===== config.mk =====
export PLATFORM = asap7
export DESIGN_NAME = module_fetch_unit_flat
export DESIGN_NICKNAME = d
export VERILOG_FILES = /design/src/rtl/cpu_pkg.sv /design/src/rtl/module_fetch_unit_if.sv /design/src/rtl/module_fetch_fifo.sv /design/src/rtl/module_fetch_unit.sv /design/src/flat_wrapper.sv
export SDC_FILE = /design/constraint.sdc
export NUM_CORES = 1
export LEC_CHECK = 0
export BUFFER_PORTS_ARGS = -buffer_cell BUFx2_ASAP7_75t_R
export CAP_MARGIN = 30
export CORE_UTILIZATION = 42
export CORNER = BC
export CTS_CLUSTER_DIAMETER = 50
export DETAILED_ROUTE_END_ITERATION = 16
export SLEW_MARGIN = 25
export SYNTH_ARGS = -nofsm -noshare
export SYNTH_HDL_FRONTEND = slang
export SYNTH_SLANG_ARGS = --single-unit

===== constraint.sdc =====
# times in ps, capacitances in fF
create_clock -name clk -period 810 [get_ports clk]
set_input_delay 162 -clock clk [delete_from_list [all_inputs] [get_ports clk]]
set_output_delay 162 -clock clk [all_outputs]
set_load 2 [all_outputs]

===== src/rtl/cpu_pkg.sv =====
// cpu_pkg: shared CPU widths, reset address, NOP encoding and fetch queue entry type
package cpu_pkg;
  localparam int DEF_WORD_SIZE = 8;
  localparam int DEF_ADDR_WIDTH = 8;
  localparam int DEF_RESET_ADDR = 0;
  localparam logic [DEF_WORD_SIZE-1:0] NOP = 8'h00;
  typedef struct packed {
    logic [DEF_WORD_SIZE-1:0] instr;
    logic [DEF_ADDR_WIDTH-1:0] pc;
  } fetch_entry_t;
endpackage


===== src/rtl/module_fetch_unit_if.sv =====
// module_fetch_unit_if: redirect, IRAM and control-unit handshake signals of the fetch stage
interface module_fetch_unit_if import cpu_pkg::*; #(
  parameter int WORD_SIZE = DEF_WORD_SIZE,
  parameter int ADDR_WIDTH = DEF_ADDR_WIDTH,
  parameter int DEPTH = 4
);
  logic redirect_en;
  logic [ADDR_WIDTH-1:0] redirect_addr;
  logic [ADDR_WIDTH-1:0] iram_addr;
  logic [WORD_SIZE-1:0] iram_data;
  logic instr_valid;
  logic instr_ready;
  logic [WORD_SIZE-1:0] instr;
  logic [ADDR_WIDTH-1:0] instr_pc;
  logic [ADDR_WIDTH-1:0] pc_out;
  logic [$clog2(DEPTH):0] level;
  modport slave (
    input redirect_en, redirect_addr, iram_data, instr_ready,
    output iram_addr, instr_valid, instr, instr_pc, pc_out, level
  );
  modport master (
    output redirect_en, redirect_addr, iram_data, instr_ready,
    input iram_addr, instr_valid, instr, instr_pc, pc_out, level
  );
endinterface


===== src/rtl/module_fetch_fifo.sv =====
// module_fetch_fifo: circular prefetch queue with wrap-bit pointers and synchronous clear
module module_fetch_fifo #(
  parameter int WIDTH = 16,
  parameter int DEPTH = 4
) (
  input  logic clk,
  input  logic reset,
  input  logic clear,
  input  logic push,
  input  logic pop,
  input  logic [WIDTH-1:0] din,
  output logic [WIDTH-1:0] dout,
  output logic valid,
  output logic [$clog2(DEPTH):0] level
);
  localparam int PW = $clog2(DEPTH);
  logic [WIDTH-1:0] mem [DEPTH];
  logic [WIDTH-1:0] last;
  logic [PW:0] wr, rd;
  logic wen, ren;
  // when empty the output shows the last head seen rather than a stale slot
  always_comb begin
    level = wr - rd;
    valid = level != '0;
    dout = valid ? mem[rd[PW-1:0]] : last;
    wen = push && !clear;
    ren = pop && valid && !clear;
  end
  always_ff @(posedge clk or negedge reset)
    if (!reset) begin
      wr <= '0;
      rd <= '0;
      last <= '0;
    end else begin
      wr <= clear ? '0 : wr + (PW+1)'(wen);
      rd <= clear ? '0 : rd + (PW+1)'(ren);
      last <= dout;
    end
  always_ff @(posedge clk)
    if (wen) mem[wr[PW-1:0]] <= din;
  assert property (@(posedge clk) disable iff (!reset) !(wen && level == (PW+1)'(DEPTH)));
endmodule


===== src/rtl/module_fetch_unit.sv =====
// module_fetch_unit: fetch PC, synchronous IRAM issue and prefetch queue feeding the control unit
module module_fetch_unit import cpu_pkg::*; #(
  parameter int WORD_SIZE = DEF_WORD_SIZE,
  parameter int ADDR_WIDTH = DEF_ADDR_WIDTH,
  parameter int DEPTH = 4,
  parameter logic [ADDR_WIDTH-1:0] RESET_ADDR = ADDR_WIDTH'(DEF_RESET_ADDR)
) (
  input logic clk,
  input logic reset,
  module_fetch_unit_if.slave bus
);
  localparam int LW = $clog2(DEPTH) + 1;
  logic [ADDR_WIDTH-1:0] fetch_pc, inflight_pc;
  logic inflight, issue, push, pop;
  logic [LW:0] occ;
  logic [WORD_SIZE+ADDR_WIDTH-1:0] head;
  // only issue when the returning word is guaranteed a queue slot
  always_comb begin
    occ = (LW+1)'(bus.level) + (LW+1)'(inflight);
    issue = occ < (LW+1)'(DEPTH) && !bus.redirect_en;
    push = inflight && !bus.redirect_en;
    pop = bus.instr_valid && bus.instr_ready && !bus.redirect_en;
    bus.iram_addr = fetch_pc;
    bus.pc_out = fetch_pc;
    {bus.instr, bus.instr_pc} = head;
  end
  always_ff @(posedge clk or negedge reset)
    if (!reset) begin
      fetch_pc <= RESET_ADDR;
      inflight <= 1'b0;
      inflight_pc <= '0;
    end else begin
      fetch_pc <= bus.redirect_en ? bus.redirect_addr : issue ? fetch_pc + 1'b1 : fetch_pc;
      inflight <= issue;
      inflight_pc <= issue ? fetch_pc : inflight_pc;
    end
  module_fetch_fifo #(.WIDTH(WORD_SIZE + ADDR_WIDTH), .DEPTH(DEPTH)) u_fifo (
    .clk(clk),
    .reset(reset),
    .clear(bus.redirect_en),
    .push(push),
    .pop(pop),
    .din({bus.iram_data, inflight_pc}),
    .dout(head),
    .valid(bus.instr_valid),
    .level(bus.level)
  );
endmodule


===== src/flat_wrapper.sv =====
// flat-port wrapper written by rule: the top's interface ports become plain ports
module module_fetch_unit_flat import cpu_pkg::*;
#(
  parameter int WORD_SIZE = DEF_WORD_SIZE,
  parameter int ADDR_WIDTH = DEF_ADDR_WIDTH,
  parameter int DEPTH = 4,
  parameter logic [ADDR_WIDTH-1:0] RESET_ADDR = ADDR_WIDTH'(DEF_RESET_ADDR)
)
  (clk, reset, bus_redirect_en, bus_redirect_addr, bus_iram_data, bus_instr_ready, bus_iram_addr, bus_instr_valid, bus_instr, bus_instr_pc, bus_pc_out, bus_level);
  module_fetch_unit_if #(.WORD_SIZE(WORD_SIZE), .ADDR_WIDTH(ADDR_WIDTH), .DEPTH(DEPTH)) bus_i ();
  input logic clk;
  input logic reset;
  input wire logic [$bits(bus_i.redirect_en)-1:0] bus_redirect_en;
  input wire logic [$bits(bus_i.redirect_addr)-1:0] bus_redirect_addr;
  input wire logic [$bits(bus_i.iram_data)-1:0] bus_iram_data;
  input wire logic [$bits(bus_i.instr_ready)-1:0] bus_instr_ready;
  output wire logic [$bits(bus_i.iram_addr)-1:0] bus_iram_addr;
  output wire logic [$bits(bus_i.instr_valid)-1:0] bus_instr_valid;
  output wire logic [$bits(bus_i.instr)-1:0] bus_instr;
  output wire logic [$bits(bus_i.instr_pc)-1:0] bus_instr_pc;
  output wire logic [$bits(bus_i.pc_out)-1:0] bus_pc_out;
  output wire logic [$bits(bus_i.level)-1:0] bus_level;
  assign bus_i.redirect_en = bus_redirect_en;
  assign bus_i.redirect_addr = bus_redirect_addr;
  assign bus_i.iram_data = bus_iram_data;
  assign bus_i.instr_ready = bus_instr_ready;
  assign bus_iram_addr = bus_i.iram_addr;
  assign bus_instr_valid = bus_i.instr_valid;
  assign bus_instr = bus_i.instr;
  assign bus_instr_pc = bus_i.instr_pc;
  assign bus_pc_out = bus_i.pc_out;
  assign bus_level = bus_i.level;
  module_fetch_unit #(.WORD_SIZE(WORD_SIZE), .ADDR_WIDTH(ADDR_WIDTH), .DEPTH(DEPTH), .RESET_ADDR(RESET_ADDR)) u_core (.clk(clk), .reset(reset), .bus(bus_i));
endmodule

==> results_dict.tcl, run 1 <==
set metrics [dict create \
    ys_warn_count 1 \
    drt_iter0_markers 109 \
    m3_usage_pct 13.41 \
    h-tree-depth 3 \
    core_area_um2 163.1 \
    drc 0 \
    slowest_delay_ps 110 \
    worstPathMaxFanout 35 \
    num_antenna_cells 0 \
    endpoint_kind "primary output" \
    power.total_mw 1.093 \
    port_buffers 55 \
    postCtsSetupRepairBufs 0 \
    synth_top_flop_cell "DFFHQNx1" \
    placed_cells_incl_taps 652 \
    leakage_nw 41.47 \
    nFillCells 842 \
    dp_slack_ps 311.6 \
    fin_util_pct 47.51 \
    drv_cap 0 \
    ir_drop_uv 2559 \
    yosysTopAreaCell "DFFHQNx1" \
    grt.busiest_layer "M2" \
    layout-drive-gt1-share_pct 33.80 \
    powerDensity_nw_per_um2 14110 \
    fmaxAchievable_ghz 1.814 \
    hold_ws_ps 36.39 \
    cts_root_buf "BUFx4" \
    netlist_area_um2 70.10 \
    grt_max_degree 40 \
    cts_inserted_buffers 9 \
    worst_ep_arrival_time_ps 389 \
    fin_crit_sh_pct 68.05 \
    place_area_um2 75.44 \
    yosysUniqueCellTypes 34 \
    ant_nets 0 \
    power_switching_share_pct 37.91 \
    die_x_um 14.92 \
    initial_core_util_pct 42.98 \
    wl_um 1296 \
    cts.sinks 103 \
    path_cells "INVx1 -> NAND2x1 -> FAx1 -> XOR2x2 -> AND2x4 -> INVx8 -> OA211x2 -> AOI21x1 -> BUFx2" \
    path_class "reg2out" \
    syn_area_per_cell_um2 0.1399 \
    die_y_um 14.92 \
    hpwl_um 876.3 \
    fin_nets 590 \
    postCtsHoldBufs 0 \
    grt_usage_pct 7.243 \
    clkTransAtPathRegs_ps 23 \
    relSlewSlack_pct 41.58 \
    cts_resized 0 \
    finalCriticalPeriod_ps 551.2 \
    tns_ps 0 \
    area_delta_synth_final_pct 10.52 \
    rsz0062_at_grt "no" \
    m4_usage_pct 2.755 \
    synth_area_leaders "DFFHQNx1 27%, DFFASRHQNx1 21%, AOI21x1 7.2%" \
    grt_pass1_wl_um 2042 \
    wl_per_cell_um 1.940 \
    start_kind "flip-flop" \
    tritoncts "done" \
    rows 47 \
    outcome "complete, no violations" \
    critPathSlowestCell "DFFASRHQNx1" \
    m2_usage_pct 17.69 \
    tightest_slew_ps 186.9 \
    power.internal_mw 0.6786 \
    viasPerCell 6.557 \
    finalSetupViolations 0 \
    die_area_um2 222.6 \
    place_congestion 0.5433 \
    comb_power_share_pct 49.2 \
    first_global_vias 4094 \
    cp_data_required_time_ps 648 \
    yosysTopAreaCellShare_pct 26.62 \
    synth-seq-cells 103 \
    clkPwrFrac_pct 11.4 \
    instances_no_fill 668 \
    power_switching_mw 0.4144 \
    drv_slew 0 \
    io_pins 56 \
    synth-seq-area-share_pct 47.71 \
    clock_latency_ps 52 \
    syn-instance-count 501 \
    hold_path_class "reg2reg" \
    async_flop_share_pct 37.86 \
    p_seq_share_pct 39.4 \
    worst_slack_ps 258.8 \
    stdcell_area_um2 77.48 \
    drt_pass1_iterations 4 \
    grt-ovfl-total 0 \
    skew_ps 4.675 \
    clockBufferDepth 2 \
    via_count 4380 \
    finalHoldViolCount 0 \
]
cells in the final DEF, fill, tap and decap left out, drive strengths merged, types with 5 or more instances in the layout:
master     netlist  layout
DFFASRHQN       39      39
XNOR2            5       5
AO21            50      50
DFFHQN          64      64
AOI21           43      43
OR3              6       6
NOR2            31      31
INV             51      56
OA211           35      35
TIEHI            1      39
OA21            17      17
NAND2           35      35
AND2            54      54
AND3             9       9
OR2              5       5
BUF             37      67
metal layers:
metal	vias to the layer above	routed length [µm]	part of all wire, %
M3	181	592	46
M2	2427	590	46
M5	0	24	1.9
M1	1742	-	-
M6	0	0	0
M4	30	88	6.8
M7	-	0	0
area by class of cell:
class                      instances  area, µm²  area share [%]
clock buffer                      11      1.589           2.051
sequential                       103      33.45           43.17
clock inverter                     5     0.4520          0.5834
tap                               94      2.741           3.538
timing repair buffer              56      4.097           5.288
multi-input combinational        309      31.07           40.10
tie                               39      1.706           2.202
inverter                          51      2.377           3.067
path summary, 6_finish.rpt:
check	end	startpoint	slack [ps]	cells after the start
worst max register to register	u_core.bus.iram_addr[0]$_DFFE_PN0P_	u_core.u_fifo.rd[0]$_DFF_PN0_	445	9
worst min register to register	u_core.u_fifo.mem[1][4]$_DFFE_PP_	u_core.u_fifo.mem[1][4]$_DFFE_PP_	36	1
max in group asynchronous	u_core.u_fifo.last[3]$_DFF_PN0_	reset	648	1
min in group asynchronous	u_core.u_fifo.wr[0]$_DFF_PN0_	reset	131	1
worst max-delay path	bus_instr[3]	u_core.u_fifo.rd[0]$_DFF_PN0_	259	9
worst min-delay path	u_core.u_fifo.mem[1][4]$_DFFE_PP_	u_core.u_fifo.mem[1][4]$_DFFE_PP_	36	1
power by group through the flow:
stage / registers [mW] / clock network [mW] / logic [mW]
finish: 0.430 / 0.125 / 0.538
global route: 0.438 / 0.131 / 0.569
CTS: 0.432 / 0.126 / 0.545
detailed placement: 0.440 / 0 / 0.544
global placement: 0.439 / 0 / 0.539
floorplan: 0.416 / 0 / 0.491
synthesized netlist by cell type (2+ instances only):
| cell | instances |
|---|---|
| OR3x1 | 6 |
| OR2x2 | 5 |
| INVx1 | 48 |
| AND3x1 | 9 |
| OR4x1 | 4 |
| BUFx2 | 33 |
| AOI211x1 | 2 |
| AO221x1 | 4 |
| DFFHQNx1 | 64 |
| BUFx12f | 2 |
| AOI21x1 | 43 |
| AO21x1 | 50 |
| OAI21x1 | 2 |
| XOR2x2 | 3 |
| OA211x2 | 35 |
| DFFASRHQNx1 | 39 |
| NOR2x1 | 31 |
| XNOR2x2 | 3 |
| AND2x2 | 53 |
| OA21x2 | 17 |
| XNOR2x1 | 2 |
| NAND2x1 | 34 |
state kept, by name, summed over array words and instances, names as in the netlist:
register and count:
u_core.u_fifo.mem 64, u_core.u_fifo.last 16, u_core.bus.iram_addr 8, u_core.inflight_pc 8
u_core.u_fifo.rd 3, u_core.u_fifo.wr 3, u_core.inflight 1
cell families (layout without fill, tap and decap cells):
group / after synthesis / after routing / synth area share [%]
simple gates: 145 / 145 / 18.39
compound gates: 155 / 155 / 23.77
other cells: 1 / 39 / 0.06240
xor+xnor: 8 / 8 / 1.872
buf+inv: 88 / 123 / 7.903
fa+ha+maj: 1 / 1 / 0.2912
flops: 103 / 103 / 47.71
worst max-delay path, delay by kind of cell, from the launching register on:
kind | cells | cell delay, ps
XOR/XNOR | 1 | 40
flip-flops | 1 | 110
AO/OA/AOI/OAI | 2 | 47
AND/OR/NAND/NOR | 2 | 53
buffers and inverters | 3 | 61
adder cells (fa/ha/maj) | 1 | 18
No activity file was read; power rests on OpenSTA's default activity.
==> run 2, diff against run 1 <==
clock period = 555 ps   (was 810 ps; I/O delays follow)
==> results_dict.tcl, run 2 (synthesis gave the netlist of run 1 again) <==
set metrics [dict create \
    layout-drive-gt1-share_pct 33.91 \
    nFillCells 845 \
    wl_m4_um 105 \
    fin_util_pct 47.24 \
    path_cells "FAx1 -> XOR2x2 -> AND2x4 -> INVx8 -> OA211x2 -> AOI21x1 -> BUFx2" \
    tns_ps 0 \
    endpoint_kind "primary output" \
    min_to "u_core.u_fifo.mem[1][6]$_DFFE_PP_" \
    skew_ps 4.458 \
    drt_iter0_markers 115 \
    hpwl_um 873.6 \
    postCtsHoldBufs 0 \
    worst_ep_arrival_time_ps 352 \
    tightest_slew_ps 185.8 \
    powerDensity_nw_per_um2 20320 \
    path_class "reg2out" \
    seqCellArea_um2 33.45 \
    ant_nets 0 \
    slowest_delay_ps 95 \
    port_buffers 55 \
    hold_path_class "reg2reg" \
    via_count 4497 \
    critPathSlowestCell "DFFASRHQNx1" \
    finalSetupViolations 0 \
    finalHoldViolCount 0 \
    hold_ws_ps 36.24 \
    drt_pass1_iterations 4 \
    tritoncts "done" \
    relSlewSlack_pct 41.94 \
    r2r_start "u_core.u_fifo.rd[1]$_DFF_PN0_" \
    crit_buf_inv 2 \
    die_y_um 14.92 \
    drv_slew 0 \
    power.total_mw 1.565 \
    reg2reg_setup_slack_ps 232 \
    io_pins 56 \
    multi_input_area_um2 31.07 \
    postCtsSetupRepairBufs 0 \
    stdcell_area_um2 77.04 \
    dp_slack_ps 150.9 \
    worstPathMaxFanout 20 \
    cts_inserted_buffers 9 \
    die_x_um 14.92 \
    hold_depth 1 \
    place_area_um2 75.52 \
    cts_root_buf "BUFx4" \
    worst_slack_ps 91.98 \
    worstHoldStart "u_core.u_fifo.mem[1][6]$_DFFE_PP_" \
    start_kind "flip-flop" \
    clockBufferDepth 2 \
    critPathTopFamily "flip-flops" \
    grt_usage_pct 7.444 \
    viasPerCell 6.722 \
    drv_cap 0 \
    cts.sinks 103 \
    drt-m2-wl_um 592 \
    path_depth 7 \
    outcome "complete, no violations" \
    die_area_um2 222.6 \
    grt_pass1_wl_um 2107 \
    layout_common_cells "64 x DFFHQNx1, 56 x BUFx2, 53 x AND2x2" \
    cp_data_required_time_ps 444 \
    r2r_cells 7 \
    area_delta_synth_final_pct 9.900 \
    finalCriticalPeriod_ps 463.0 \
    largest_reg_flops 64 \
    final_common_cell "DFFHQNx1" \
    cts_resized 0 \
    clock_latency_ps 51 \
    fin_nets 591 \
    wl_per_cell_um 1.969 \
    leakage_nw 40.97 \
    grt-ovfl-total 0 \
    num_antenna_cells 0 \
    grt_max_degree 40 \
    fmaxAchievable_ghz 2.160 \
    rsz0062_at_grt "no" \
    instances_no_fill 669 \
    core_area_um2 163.1 \
    fin_crit_sh_pct 83.43 \
    r2r_end "u_core.bus.iram_addr[0]$_DFFE_PN0P_" \
    clkTransAtPathRegs_ps 22 \
    initial_core_util_pct 42.98 \
    route.m3.wl_um 595 \
    wl_um 1317 \
    first_global_vias 4113 \
    drc 0 \
    rows 47 \
    ir_drop_uv 3859 \
    placed_cells_incl_taps 653 \
    place_congestion 0.5327 \
    h-tree-depth 3 \
]
-- run 2: changes by cell type in the layout (fill, tap and decap cells not counted), sizes merged --
cell	previous run	this run
BUF	67	68
-- run 2: routing by layer --
layer  vias up  part of all wire [%]  global-route usage [%]
M7           -                     0                       0
M6           0                     0                       0
M5           0                   1.8                   1.735
M4          29                   8.0                   3.019
M3         204                    45                   13.41
M2        2522                    45                   18.50
M1        1742                     -                       -
-- run 2: area by class of cell --
type / count / share of cell area, %
inverters: 51 / 3.085
clock buffers: 11 / 1.438
flip-flops and latches: 103 / 43.41
multi-input cells: 309 / 40.33
well taps: 94 / 3.558
tie cells: 39 / 2.214
clock inverters: 5 / 0.5299
repair buffers: 57 / 5.431
-- run 2: worst max path at each step --
stage	from	end	slack, ps
floorplan	u_core.u_fifo.rd[0]$_DFF_PN0_	bus_instr[0]	190
global placement	u_core.u_fifo.rd[1]$_DFF_PN0_	bus_instr[3]	157
detailed placement	u_core.u_fifo.rd[1]$_DFF_PN0_	bus_instr[2]	151
CTS	u_core.u_fifo.rd[1]$_DFF_PN0_	bus_instr[2]	93
global route	u_core.u_fifo.rd[1]$_DFF_PN0_	bus_instr[2]	79
finish	u_core.u_fifo.rd[1]$_DFF_PN0_	bus_instr[2]	92
-- run 2: report_power, final --
group / internal, mW / switching (mW)
logic: 0.401 / 0.401
registers: 0.508 / 0.108
clock network: 0.0511 / 0.0954
total: 0.961 / 0.605
==> run 3, diff against run 2 <==
ABC_AREA = 1   (was default)
clock period = 390 ps   (was 555 ps; I/O delays follow)
==> results_dict.tcl, run 3 <==
set metrics [dict create \
    outcome "complete, no violations" \
    h-tree-depth 3 \
    syn-instance-count 497 \
    cpMostUsedCell "INVx1" \
    synth-seq-area-share_pct 48.05 \
    clkTransAtPathRegs_ps 22 \
    tns_ps 0 \
    clock_latency_ps 49 \
    postCtsSetupRepairBufs 0 \
    final_common_cell "NAND2x1" \
    leakage_nw 41.98 \
    hold_path_class "in2reg" \
    drv_slew 0 \
    instances_no_fill 673 \
    postCtsHoldBufs 0 \
    synth_area_leaders "DFFHQNx1 27%, DFFASRHQNx1 21%, NAND2x1 14%" \
    clockBufferDepth 2 \
    cts_inserted_buffers 9 \
    fin_util_pct 47.83 \
    drv_cap 0 \
    path_cells "INVx1 -> FAx1 -> INVx1 -> XOR2x2 -> NAND2x2 -> BUFx6f -> NOR2x1 -> AO21x1 -> BUFx2" \
    finalCriticalPeriod_ps 374.4 \
    cts_root_buf "BUFx4" \
    yosysTopAreaCell "DFFHQNx1" \
    synth_top_flop_cell "DFFHQNx1" \
    core_area_um2 162.4 \
    largest_reg_flops 64 \
    placed_cells_incl_taps 655 \
    rows 47 \
    endpoint_kind "primary output" \
    fin_crit_sh_pct 95.99 \
    first_global_vias 4048 \
    relSlewSlack_pct 55.42 \
    hpwl_um 774.7 \
    dp_slack_ps 65.61 \
    synth_common_cells "108 x NAND2x1, 64 x DFFHQNx1, 49 x AO21x1, 49 x OA21x2, 46 x NOR2x1" \
    io_pins 56 \
    synth-seq-cells 103 \
    worst_slack_ps 15.64 \
    yosysTopAreaCellShare_pct 26.81 \
    ys_warn_count 1 \
    wl_per_cell_um 1.736 \
    finalSetupViolations 0 \
    r2r_start "u_core.u_fifo.wr[1]$_DFF_PN0_" \
    area_delta_synth_final_pct 11.60 \
    port_buffers 55 \
    cts.sinks 103 \
    drt_iter0_markers 41 \
    skew_ps 3.311 \
    r2r_end "u_core.bus.iram_addr[3]$_DFFE_PN0P_" \
    tritoncts "done" \
    critPathSlowestCell "DFFASRHQNx1" \
    viasPerCell 6.377 \
    grt-ovfl-total 0 \
    drc 0 \
    grt_max_degree 40 \
    finalHoldViolCount 0 \
    async_flop_share_pct 37.86 \
    startpoint "u_core.u_fifo.wr[1]$_DFF_PN0_" \
    die_x_um 14.87 \
    reg2reg_setup_slack_ps 117 \
    yosysUniqueCellTypes 27 \
    drt_pass1_iterations 3 \
    num_antenna_cells 0 \
    tightest_slew_ps 142.6 \
    syn_area_per_cell_um2 0.1401 \
    slowest_delay_ps 52 \
    ir_drop_uv 2985 \
    die_y_um 14.87 \
    cts_resized 0 \
    die_area_um2 221.2 \
    fmaxAchievable_ghz 2.671 \
    initial_core_util_pct 42.86 \
    layout_common_cells "108 x NAND2x1, 64 x DFFHQNx1, 57 x BUFx2" \
    worstPathMaxFanout 19 \
    wl_um 1168 \
    setup.worst_path.end "bus_instr_pc[7]" \
    powerDensity_nw_per_um2 17590 \
    r2r_cells 8 \
    rsz0062_at_grt "no" \
    layout-drive-gt1-share_pct 26.25 \
    netlist_area_um2 69.61 \
    place_congestion 0.5361 \
    ant_nets 0 \
    via_count 4292 \
    worst_ep_arrival_time_ps 296 \
    grt_pass1_wl_um 1916 \
    grt_usage_pct 6.650 \
    synth.most_common_cell "NAND2x1" \
    path_class "reg2out" \
    cp_data_required_time_ps 312 \
    fin_nets 596 \
    start_kind "flip-flop" \
]
[run 3: changes by cell type after synthesis, sizes merged, moves of 5 or more]
cell / before / now
OA21: 17 / 49
OR2: 5 / 0
INV: 51 / 28
AND2: 54 / 10
OR3: 6 / 0
XOR2: 3 / 9
OA211: 35 / 0
NAND2: 35 / 109
AOI21: 43 / 19
AO32: 1 / 16
XNOR2: 5 / 0
NOR2: 31 / 47
[run 3: how the worst min path moves through the flow]
| stage | from | endpoint | slack, ps | depth (start not counted) |
|---|---|---|---|---|
| 3_5_place_dp | u_core.u_fifo.mem[2][12]$_DFFE_PP_ | u_core.u_fifo.mem[2][12]$_DFFE_PP_ | 46 | 2 |
| 5_1_grt | bus_redirect_addr[5] | u_core.bus.iram_addr[5]$_DFFE_PN0P_ | 36 | 3 |
| 6_report | bus_redirect_addr[5] | u_core.bus.iram_addr[5]$_DFFE_PN0P_ | 39 | 3 |
| 2_1_floorplan | u_core.u_fifo.mem[1][0]$_DFFE_PP_ | u_core.u_fifo.mem[1][0]$_DFFE_PP_ | 46 | 2 |
| 4_1_cts | bus_redirect_addr[5] | u_core.bus.iram_addr[5]$_DFFE_PN0P_ | 37 | 3 |
| 3_3_place_gp | u_core.u_fifo.mem[2][13]$_DFFE_PP_ | u_core.u_fifo.mem[2][13]$_DFFE_PP_ | 46 | 2 |
[run 3: layer usage]
layer / track usage (%) / share of wire [%] / vias to the layer above / wire (µm)
M3: 11.83 / 44 / 157 / 513
M6: 0 / 0 / 0 / 0
M1: - / - / 1733 / -
M7: 0 / 0 / - / 0
M5: 2.293 / 2.7 / 0 / 32
M2: 16.20 / 45 / 2372 / 531
M4: 2.450 / 7.9 / 30 / 92
[run 3: worst max-delay path, delay by kind of cell, from the launching register on]
kind	cells	cell delay, ps
AOI/OAI and AO/OA	1	18
xor gates and xnor gates	1	24
and+or+nand+nor	2	36
buffers and inverters	4	75
DFF	1	52
adders and majority gates	1	26
[run 3: layout make-up]
cell class / count / area (µm²)
clock buffer: 13 / 1.414
clock inverter: 2 / 0.1895
fill: 818 / 84.72
inverter: 28 / 1.225
multi-input combinational: 329 / 31.96
sequential: 103 / 33.45
tap: 94 / 2.741
tie: 39 / 1.706
timing repair buffer: 65 / 5.001
[run 3: cells by family after synthesis]
kind of cell	after synthesis	synth area share (%)
AND/OR/NAND/NOR	177	22.75
flip-flops	103	48.05
other	1	0.06284
XOR/XNOR	9	2.074
AO/OA/AOI/OAI	142	20.80
buffers and inverters	64	5.970
adder cells (fa/ha/maj)	1	0.2933
[run 3: through the flow]
| stage | power, mW | instance area, µm² | hold slack, ps |
|---|---|---|---|
| global route | 1.416 | 77.68 | 36.24 |
| detailed placement | 1.166 | 75.82 | 46.13 |
| floorplan | 1.077 | 71.27 | 45.53 |
| finish | 1.366 | 77.68 | 38.78 |
| global placement | 1.164 | 75.82 | 46.35 |
| CTS | 1.377 | 77.42 | 36.71 |
[run 3: where the power goes]
part	leakage (nW)	internal, mW	switching (mW)	total [mW]
sequential	13.3	0.583	0.0911	0.674
combinational	27.5	0.254	0.220	0.475
clock	1.23	0.0891	0.129	0.218
total	42.0	0.926	0.440	1.37
